==> src/rtl/axi4lite_master_bridge.sv <==
// Single-outstanding AXI4-Lite master: turns one READ/WRITE/BOTH command into
// bus traffic and hands the captured bus response back on the rsp_* port.
module axi4lite_master_bridge #(
   parameter int ADDR_WIDTH = 32,
   parameter int DATA_WIDTH = 32
) (
   input  logic                    ACLK,
   input  logic                    ARESET,
   input  logic                    cmd_valid,
   output logic                    cmd_ready,
   input  logic [1:0]              cmd_op,
   input  logic [ADDR_WIDTH-1:0]   cmd_addr,
   input  logic [DATA_WIDTH-1:0]   cmd_wdata,
   input  logic [DATA_WIDTH/8-1:0] cmd_wstrb,
   output logic                    rsp_valid,
   input  logic                    rsp_ready,
   output logic [1:0]              rsp_op,
   output logic [DATA_WIDTH-1:0]   rsp_rdata,
   output logic [1:0]              rsp_rresp,
   output logic [1:0]              rsp_bresp,
   output logic [ADDR_WIDTH-1:0]   AWADDR,
   output logic [2:0]              AWPROT,
   output logic                    AWVALID,
   input  logic                    AWREADY,
   output logic [DATA_WIDTH-1:0]   WDATA,
   output logic [DATA_WIDTH/8-1:0] WSTRB,
   output logic                    WVALID,
   input  logic                    WREADY,
   input  logic [1:0]              BRESP,
   input  logic                    BVALID,
   output logic                    BREADY,
   output logic [ADDR_WIDTH-1:0]   ARADDR,
   output logic [2:0]              ARPROT,
   output logic                    ARVALID,
   input  logic                    ARREADY,
   input  logic [DATA_WIDTH-1:0]   RDATA,
   input  logic [1:0]              RRESP,
   input  logic                    RVALID,
   output logic                    RREADY
);

   typedef enum logic [2:0] {IDLE, WR_REQ, WR_RSP, RD_REQ, RD_RSP, RESP} state_t;

   state_t                  state;
   state_t                  next_state;
   logic [1:0]              op_q;
   logic [ADDR_WIDTH-1:0]   addr_q;
   logic                    accept;

   assign accept = cmd_valid & cmd_ready;
   assign AWADDR = addr_q;
   assign ARADDR = addr_q;
   assign AWPROT = 3'b000;
   assign ARPROT = 3'b000;
   assign rsp_op = op_q;

   always_ff @(posedge ACLK or posedge ARESET) begin
      if (ARESET) state <= IDLE;
      else        state <= next_state;
   end

   // A write channel counts as done once its VALID has dropped or is handshaking now.
   always_comb begin
      next_state = state;
      case (state)
         IDLE: begin
            if (accept) begin
               case (cmd_op)
                  2'd0:       next_state = RD_REQ;
                  2'd1, 2'd2: next_state = WR_REQ;
                  default:    next_state = RESP;
               endcase
            end
         end
         WR_REQ: if ((!AWVALID || AWREADY) && (!WVALID || WREADY)) next_state = WR_RSP;
         WR_RSP: if (BVALID && BREADY) next_state = (op_q == 2'd2) ? RD_REQ : RESP;
         RD_REQ: if (ARVALID && ARREADY) next_state = RD_RSP;
         RD_RSP: if (RVALID && RREADY) next_state = RESP;
         RESP:   if (rsp_ready) next_state = IDLE;
         default: next_state = IDLE;
      endcase
   end

   // Handshake outputs are decoded from next_state so they are registered yet line up with the state.
   always_ff @(posedge ACLK or posedge ARESET) begin
      if (ARESET) begin
         cmd_ready <= 1'b0;
         rsp_valid <= 1'b0;
         AWVALID   <= 1'b0;
         WVALID    <= 1'b0;
         BREADY    <= 1'b0;
         ARVALID   <= 1'b0;
         RREADY    <= 1'b0;
         op_q      <= '0;
         addr_q    <= '0;
         WDATA     <= '0;
         WSTRB     <= '0;
         rsp_rdata <= '0;
         rsp_rresp <= '0;
         rsp_bresp <= '0;
      end else begin
         cmd_ready <= (next_state == IDLE);
         rsp_valid <= (next_state == RESP);
         BREADY    <= (next_state == WR_RSP);
         ARVALID   <= (next_state == RD_REQ);
         RREADY    <= (next_state == RD_RSP);

         if (accept && (cmd_op == 2'd1 || cmd_op == 2'd2)) begin
            AWVALID <= 1'b1;
            WVALID  <= 1'b1;
         end else begin
            if (AWVALID && AWREADY) AWVALID <= 1'b0;
            if (WVALID && WREADY)   WVALID  <= 1'b0;
         end

         if (accept) begin
            op_q      <= cmd_op;
            addr_q    <= cmd_addr;
            WDATA     <= cmd_wdata;
            WSTRB     <= cmd_wstrb;
            rsp_rdata <= '0;
            rsp_rresp <= (cmd_op == 2'd3) ? 2'b10 : 2'b00;
            rsp_bresp <= (cmd_op == 2'd3) ? 2'b10 : 2'b00;
         end

         if (state == WR_RSP && BVALID && BREADY) rsp_bresp <= BRESP;

         if (state == RD_RSP && RVALID && RREADY) begin
            rsp_rdata <= RDATA;
            rsp_rresp <= RRESP;
         end
      end
   end

endmodule

==> config.mk <==
export PLATFORM = ihp-sg13g2
export DESIGN_NAME = axi4lite_master_bridge
export DESIGN_NICKNAME = d
export VERILOG_FILES = /design/src/rtl/axi4lite_master_bridge.sv
export SDC_FILE = /design/constraint.sdc
export NUM_CORES = 1
export LEC_CHECK = 0
export ABC_AREA = 1
export ABC_CLOCK_PERIOD_IN_PS = 3100
export BUFFER_PORTS_ARGS = -buffer_cell sg13g2_buf_2
export CAP_MARGIN = 20
export CORE_MARGIN = 18
export CORE_UTILIZATION = 45
export CTS_CLUSTER_DIAMETER = 40
export DETAILED_ROUTE_END_ITERATION = 8
export PLACE_DENSITY = 0.79
export SLEW_MARGIN = 20
export SYNTH_ARGS = -nofsm -noshare
export SYNTH_HDL_FRONTEND = slang
export SYNTH_SLANG_ARGS = --single-unit
==> constraint.sdc <==
create_clock -name ACLK -period 3.1 [get_ports ACLK]
set_input_delay 0 -clock ACLK [delete_from_list [all_inputs] [get_ports ACLK]]
set_output_delay 0 -clock ACLK [all_outputs]
set_load 0.02 [all_outputs]
==> metrics.md, run 1 <==
| Metric | Value |
|---|---|
| Post-synthesis xor/xnor area fraction | 0% |
| # rows | 36 |
| Failing checks | fanout limit |
| Share of cells above drive strength 1 | 37.54% |
| Clock Tree Buf Depth | 3 |
| Arr. time, crit path | 1.72 ns |
| Chip height | 176.0 µm |
| Antenna violations before repair | 0 |
| Post-synthesis compound-gate area fraction | 4.484% |
| CP Capture Type | flop |
| DP Area | 10970 µm² |
| I/O Buffers | 259 |
| Die width | 176.0 µm |
| Layout Area Growth over Synthesis | 63.80% |
| Clk root buf | buf_8 |
| Setup CP Type | reg2reg |
| Final core occ | 76.02% |
| Synth Cell Area | 8822 µm² |
| Power Total | 7.024 mW |
| First-pass GRT wire length | 38180 µm |
| Minimum clock period | 1.508 ns |
| Initial DRC Count | 312 |
| Std-Cell Core Area | 19010 µm² |
| Status | finished, violations left |
| Hold Crit Class | in2async |
| Grt ovf | 0 |
| Relative slew margins | 89.06% |
| Clk_skew | 0.01602 ns |
| Setup violations, final | 0 |
| Router iterations before antenna repair | 4 |
| Post-route setup slack | 1.592 ns |
| DR vias/cell | 5.409 |
| Crit start category | flop |
| Count of final hold-check violations | 0 |
| Dpl ws | 1.644 ns |
| Yosys warns | 1 |
| # DRC | 0 |
| Data required, critical path | 3.32 ns |
| Cts bufs inserted | 49 |
| Flop-to-flop setup slack | 1.59 ns |
| Drt wl/cell | 31.12 µm |
| RSZ-0062 raised after global routing | false |
| GPL Wtd Cong | 0.5709 |
| Vias in the first global route | 4691 |
| Sequential fraction of the synthesis area | 64.42% |
| Worst reg2reg startpoint | state[2] |
| Antenna viol nets, final | 0 |
| Worst-Skew Late Latency | 0.37 ns |
| CTS Sinks | 116 |
| H-tree levels | 5 |
| Crit path max fanout | 8 |
| Final period util | 48.63% |
| Max-cap viol count | 0 |
| Cell area after layout | 14450 µm² |
| Post-synthesis mux area share | 13.99% |
| Pin count of the biggest net entering global routing | 17 |
| Syn avg cell area | 21.00 µm² |
| CTS tree | done |
| DRT Metal2 WL | 15390 µm |
| Reg2reg end | rsp_rdata[20] |
| Worst-Margin Slew | 0.2744 ns |
| Final net count | 952 |
| DP HPWL | 17140 µm |
| CTS resizes | 0 |
| Clk slew on worst S/H paths | 0.02 ns |
| Simple-gate share of the synthesized area | 8.021% |
| Post-CTS Setup Repair Bufs | 0 |
| Die ar. | 30980 µm² |
| Tap cells | 0 |
| Number of diodes | 0 |
| Pins over their slew limit | 0 |
| #FFs+latches synth | 116 |
| Lkg Pwr | 454.8 nW |
| Hold_buf cts | 117 |
| Routed WL | 26360 µm |
| IR drop worst, VDD | 0.006331 V |
| Gr usage total | 11.30% |
| Metal3 WL | 9911 µm |
| Initial Util | 46.41% |
| Wire length on Metal4 | 1059 µm |
| Synth Instances | 420 |
| Worst-case reg-to-reg path depth | 8 |
| Largest family of logic cells by synthesized area | multiplexers |
| Via count | 4581 |
| Max-fanout violation count | 1 |
| Yosys cell types | 22 |
| Top Ports | 266 |
| Setup TNS | 0 ns |
| Pwr/cell area | 486.1 nW/µm² |
| Fmax | 663.3 MHz |
==> power breakdown <==
| group | internal, mW | switching [mW] |
|---|---|---|
| Clock | 1.54 | 0.608 |
| Combinational | 0.861 | 0.999 |
| Sequential | 2.78 | 0.243 |
==> layout make-up <==
type	instances	area, µm²
fill	686	4558
clock inverter	12	65.32
tie	6	43.55
timing repair buffer	414	4536
inverter	50	281.2
multi-input combinational	200	2337
clock buffer	49	1504
sequential	116	5683
==> cell usage in the layout (no fill, tap or decap), drive strengths merged <==
cell type,count
o21ai,37
nor3,3
dfrbpq,116
buf,346
nand3b,1
mux2,68
nand3,5
nand2,61
dlygate4sd3,117
nor2b,2
a21oi,6
nor2,15
inv,62
nand2b,2
tielo,6
==> stage by stage <==
step                hold WS (ns)  instances
floorplan                 0.1100        425
global placement          0.1765        669
detailed placement        0.1765        669
CTS                     0.009017        847
global route             0.03230        847
finish                   0.03150        847
==> how the worst max path moves through the flow <==
stage             start            end
4_1_cts        state[2]  rsp_rdata[19]
6_report       state[2]  rsp_rdata[20]
3_5_place_dp   state[2]  rsp_rdata[19]
5_1_grt        state[2]  rsp_rdata[21]
2_1_floorplan    ARESET      ARADDR[0]
3_3_place_gp   state[2]  rsp_rdata[19]
==> synth_stat cells <==
cell type | instances | area (µm²)
inv_2 | 2 | 14.52
nor2b_1 | 2 | 18.14
a21oi_2 | 1 | 14.52
nand3_1 | 5 | 45.36
nand2b_2 | 1 | 14.52
mux2_1 | 68 | 1234
buf_4 | 8 | 116.1
dfrbpq_1 | 116 | 5683
nand2_1 | 59 | 428.2
inv_1 | 47 | 255.8
nor2_1 | 15 | 108.9
buf_2 | 3 | 27.22
nand2b_1 | 1 | 9.072
buf_8 | 4 | 94.35
tielo | 1 | 7.258
nor3_2 | 3 | 48.99
o21ai_1 | 37 | 335.7
inv_4 | 1 | 10.89
a21oi_1 | 5 | 45.36
nand2_2 | 2 | 21.77
nand3b_1 | 1 | 12.70
buf_1 | 38 | 275.8
==> state kept, by name, summed over array words and instances, names as in the netlist <==
name / cells
BREADY: 1
state: 3
AWVALID: 1
WSTRB: 4
ARADDR: 32
rsp_rresp: 2
WDATA: 32
WVALID: 1
rsp_op: 2
cmd_ready: 1
rsp_rdata: 32
rsp_bresp: 2
rsp_valid: 1
RREADY: 1
ARVALID: 1
==> cell families after synthesis <==
family	count (synthesis)
DFF	116
buffers and inverters	103
and+or+nand+nor	89
other	1
muxes	68
AOI/OAI and AO/OA	43
==> layer usage <==
metal / part of all wire, % / global-route usage, % / up-vias
Metal5: 0 / 0 / -
Metal4: 4.0 / 0.7745 / 0
Metal3: 38 / 14.72 / 134
Metal2: 58 / 31.86 / 2194
Metal1: - / - / 2253
==> worst max-delay path, stage by stage, from the launching register on <==
cell      delay, ns
dfrbpq_1       0.25
inv_4          0.05
nor3_2         0.13
nand2_2        0.16
buf_1          0.16
buf_1          0.16
buf_1          0.17
buf_1          0.17
o21ai_1        0.11
Note: power is estimated with default switching activity, not from simulation.
==> inputs of run 2 (changes only) <==
--- a/config.mk
+++ b/config.mk
@@ -5,8 +5,8 @@
 export SDC_FILE = /design/constraint.sdc
 export NUM_CORES = 1
 export LEC_CHECK = 0
-export ABC_AREA = 1
-export ABC_CLOCK_PERIOD_IN_PS = 3100
+export ABC_AREA = 0
+export ABC_CLOCK_PERIOD_IN_PS = 1400
 export BUFFER_PORTS_ARGS = -buffer_cell sg13g2_buf_2
 export CAP_MARGIN = 20
 export CORE_MARGIN = 18
==> constraint.sdc (replaced) <==
create_clock -name ACLK -period 1.4 [get_ports ACLK]
set_input_delay 0 -clock ACLK [delete_from_list [all_inputs] [get_ports ACLK]]
set_output_delay 0 -clock ACLK [all_outputs]
set_load 0.02 [all_outputs]
==> run 2 against run 1 <==
  * The run still ends with fanout limit unresolved
  * Die area decreased by 1.5%
  * Combinational power increased by 120%
  * Synthesized area decreased by 1.9%
  * Final cell count decreased by 1.2%
  * Count of clock-buffer cells in the layout unchanged
==> metrics.md, run 2 <==
| Metric | Value |
|---|---|
| Status | finished, violations left |
| Failing checks | fanout limit |
| Final net count | 942 (-1.1%) |
| IR drop worst, VDD | 0.008408 V (+33%) |
| Post-synthesis cell type with the largest combined area | dfrbpq_1 |
| Setup CP Type | reg2reg |
| Synth cell count leaders | 116 x dfrbpq_1, 71 x mux2_1, 53 x buf_1 |
| Gr usage total | 11.99% (+0.70 points) |
| Post-route setup slack | 0.09651 ns (-1.496 ns) |
| Count of final hold-check violations | 0 (unchanged) |
| Most common cell after layout, fill and taps aside | buf_2 |
| Router iterations before antenna repair | 4 (unchanged) |
| Clk slew on worst S/H paths | 0.04 ns (+0.02 ns) |
| Most frequent cells in the layout | 267 x buf_2, 117 x dlygate4sd3_1, 116 x dfrbpq_1, 71 x mux2_1 |
| Initial Util | 46.02% (-0.39 points) |
| #FFs+latches synth | 116 (unchanged) |
| Drt wl/cell | 32.72 µm (+5.1%) |
| Clk_skew | 0.01112 ns (-0.004896 ns) |
| Antenna viol nets, final | 0 (unchanged) |
| I/O Buffers | 259 (unchanged) |
| CTS Sinks | 116 (unchanged) |
| Std-Cell Core Area | 18810 µm² (-1.0%) |
| Max-fanout violation count | 1 (unchanged) |
| CTS tree | done |
| Final core occ | 73.84% (-2.2 points) |
| Crit start category | flop |
| Pins over their slew limit | 0 (unchanged) |
| Post-synth top area share | 65.65% (+1.2 points) |
| Chip height | 174.7 µm (-0.75%) |
| Worst-Margin Slew | 0.2779 ns (+0.003510 ns) |
| Dpl ws | 0.07507 ns (-1.569 ns) |
| Tap cells | 0 (unchanged) |
| RSZ-0062 raised after global routing | false |
| Die ar. | 30520 µm² (-1.5%) |
| Multi-input gate area | 2330 µm² (-0.31%) |
| # rows | 36 (unchanged) |
| Pwr/cell area | 976.5 nW/µm² (+100%) |
| GPL Wtd Cong | 0.6161 (+7.9%) |
| Crit path max fanout | 4 (-4) |
| Flop-to-flop setup slack | 0.1 ns (-1.50 ns) |
| Initial DRC Count | 287 (-8.0%) |
| H-tree levels | 5 (unchanged) |
| First-pass GRT wire length | 40180 µm (+5.2%) |
| Final period util | 93.11% (+44 points) |
| CP Capture Type | flop |
| Clock Tree Buf Depth | 3 (unchanged) |
| Setup violations, final | 0 (unchanged) |
| Fmax | 767.2 MHz (+16%) |
| Setup TNS | 0 ns (unchanged) |
| Hold Crit Class | in2reg |
| Layout Area Growth over Synthesis | 60.47% |
| Minimum clock period | 1.303 ns (-0.2041 ns) |
| Max-cap viol count | 0 (unchanged) |
| Primary FF master, synth | dfrbpq_1 |
| Routed WL | 27380 µm (+3.9%) |
| Relative slew margins | 88.92% (-0.14 points) |
| Data required, critical path | 1.68 ns (-1.64 ns) |
| Yosys cell types | 22 (unchanged) |
| Vias in the first global route | 4867 (+3.8%) |
| Syn avg cell area | 21.92 µm² (+4.3%) |
| Top-count cell post-synth | dfrbpq_1 |
| Area contributors post-synth | dfrbpq_1 66%, mux2_1 15%, buf_1 4.4%, nand3_1 4.0%, o21ai_1 3.9% |
| DR vias/cell | 5.615 (+3.8%) |
| Grt ovf | 0 (unchanged) |
| Reg area | 5683 µm² (unchanged) |
| Power Total | 13.56 mW (+93%) |
| Top Ports | 266 (unchanged) |
| Die width | 174.7 µm (-0.75%) |
| Cts bufs inserted | 49 (unchanged) |
| Wire length on Metal4 | 1334 µm (+26%) |
| # DRC | 0 (unchanged) |
| Clk root buf | buf_4 |
| Pin count of the biggest net entering global routing | 17 (unchanged) |
| Via count | 4700 (+2.6%) |
| Share of cells above drive strength 1 | 38.23% (+0.69 points) |
| Fillcell total | 699 (+1.9%) |
| Number of diodes | 0 (unchanged) |
| Synth Cell Area | 8657 µm² (-1.9%) |
| Worst-Skew Late Latency | 0.43 ns (+0.06 ns) |
| Synth Instances | 395 (-6.0%) |
| Sequential fraction of the synthesis area | 65.65% (+1.2 points) |
| Lkg Pwr | 461.9 nW (+1.6%) |
| DRT Metal2 WL | 15180 µm (-1.3%) |
| Antenna violations before repair | 0 (unchanged) |
| Arr. time, crit path | 1.59 ns (-0.13 ns) |
| DP HPWL | 17620 µm (+2.8%) |
| Yosys warns | 1 (unchanged) |
| Metal3 WL | 10860 µm (+9.6%) |
-- run 2: cell types whose count changed after synthesis, moves of 4 or more --
cell      previous run  this run
nand3_1              5        38
buf_8                4         0
buf_4                8         1
nand2b_1             1         5
nand4_1              0         4
nor2_1              15         3
inv_1               47        37
buf_1               38        53
nand2_1             59         5
-- run 2: where the power goes --
| group | total, mW | internal [mW] | switching [mW] |
|---|---|---|---|
| combinational | 4.08 | 1.90 | 2.17 |
| sequential | 6.71 | 6.13 | 0.575 |
| clock | 2.78 | 1.72 | 1.06 |
| total | 13.6 | 9.76 | 3.81 |
-- run 2: critical path: stages (launching register included) --
cell and delay [ns]:
dfrbpq_1 0.19, nand2b_1 0.13, and4_1 0.12, o21ai_1 0.10, nand3_1 0.09, dlygate4sd3_1 0.43
nor3_1 0.10
-- run 2: cells by family (layout without fill, tap and decap cells) --
kind of cell    after synthesis  count (layout)  synth area share, %
mux                          71              71                14.88
compound gates               41              41                4.297
buf+inv                      95             532                7.357
simple gates                 70              70                7.567
xor+xnor                      1               1               0.1677
other cells                   1               6              0.08384
flops                       116             116                65.65
-- run 2: what timing repair did --
item	4_1_cts	5_1_grt
endpoints found under the setup margin	0	6
hold buffers	117	0
setup buffers	0	1
gates resized for setup	0	0
hold endpoints to repair	128	0
-- run 2: through the flow --
| stage | area [µm²] | hold slack (ns) | cells |
|---|---|---|---|
| 2_1_floorplan | 8695 | 0.1106 | 400 |
| 5_1_grt | 13890 | 0.09430 | 837 |
| 4_1_cts | 13880 | 0.1086 | 836 |
| 3_5_place_dp | 11040 | 0.1788 | 658 |
| 6_report | 13890 | 0.1263 | 837 |
| 3_3_place_gp | 11040 | 0.1756 | 658 |
-- run 2: path summary, 6_finish.rpt --
check                              start       endpoint  cells after the start
max in group asynchronous         ARESET  rsp_rdata[31]                      5
min reg2reg                rsp_rdata[14]  rsp_rdata[14]                      2
min                            RDATA[11]  rsp_rdata[11]                      4
min in group asynchronous         ARESET  rsp_rdata[21]                      4
max                            rsp_op[0]      cmd_ready                      6
max reg2reg                    rsp_op[0]      cmd_ready                      6
-- run 2: layout make-up --
class / count / share of cell area (%)
flip-flops and latches: 116 / 40.91
tie cells: 6 / 0.3135
clock buffers: 49 / 6.165
multi-input cells: 183 / 16.77
clock inverters: 12 / 0.4702
inverters: 37 / 1.463
repair buffers: 434 / 33.91
-- run 2: layer usage --
metal,part of all wire (%),up-vias,global-route usage [%]
Metal1,-,2264,-
Metal2,55,2264,32.72
Metal3,40,172,16.33
Metal4,4.9,0,1.101
Metal5,0,-,0
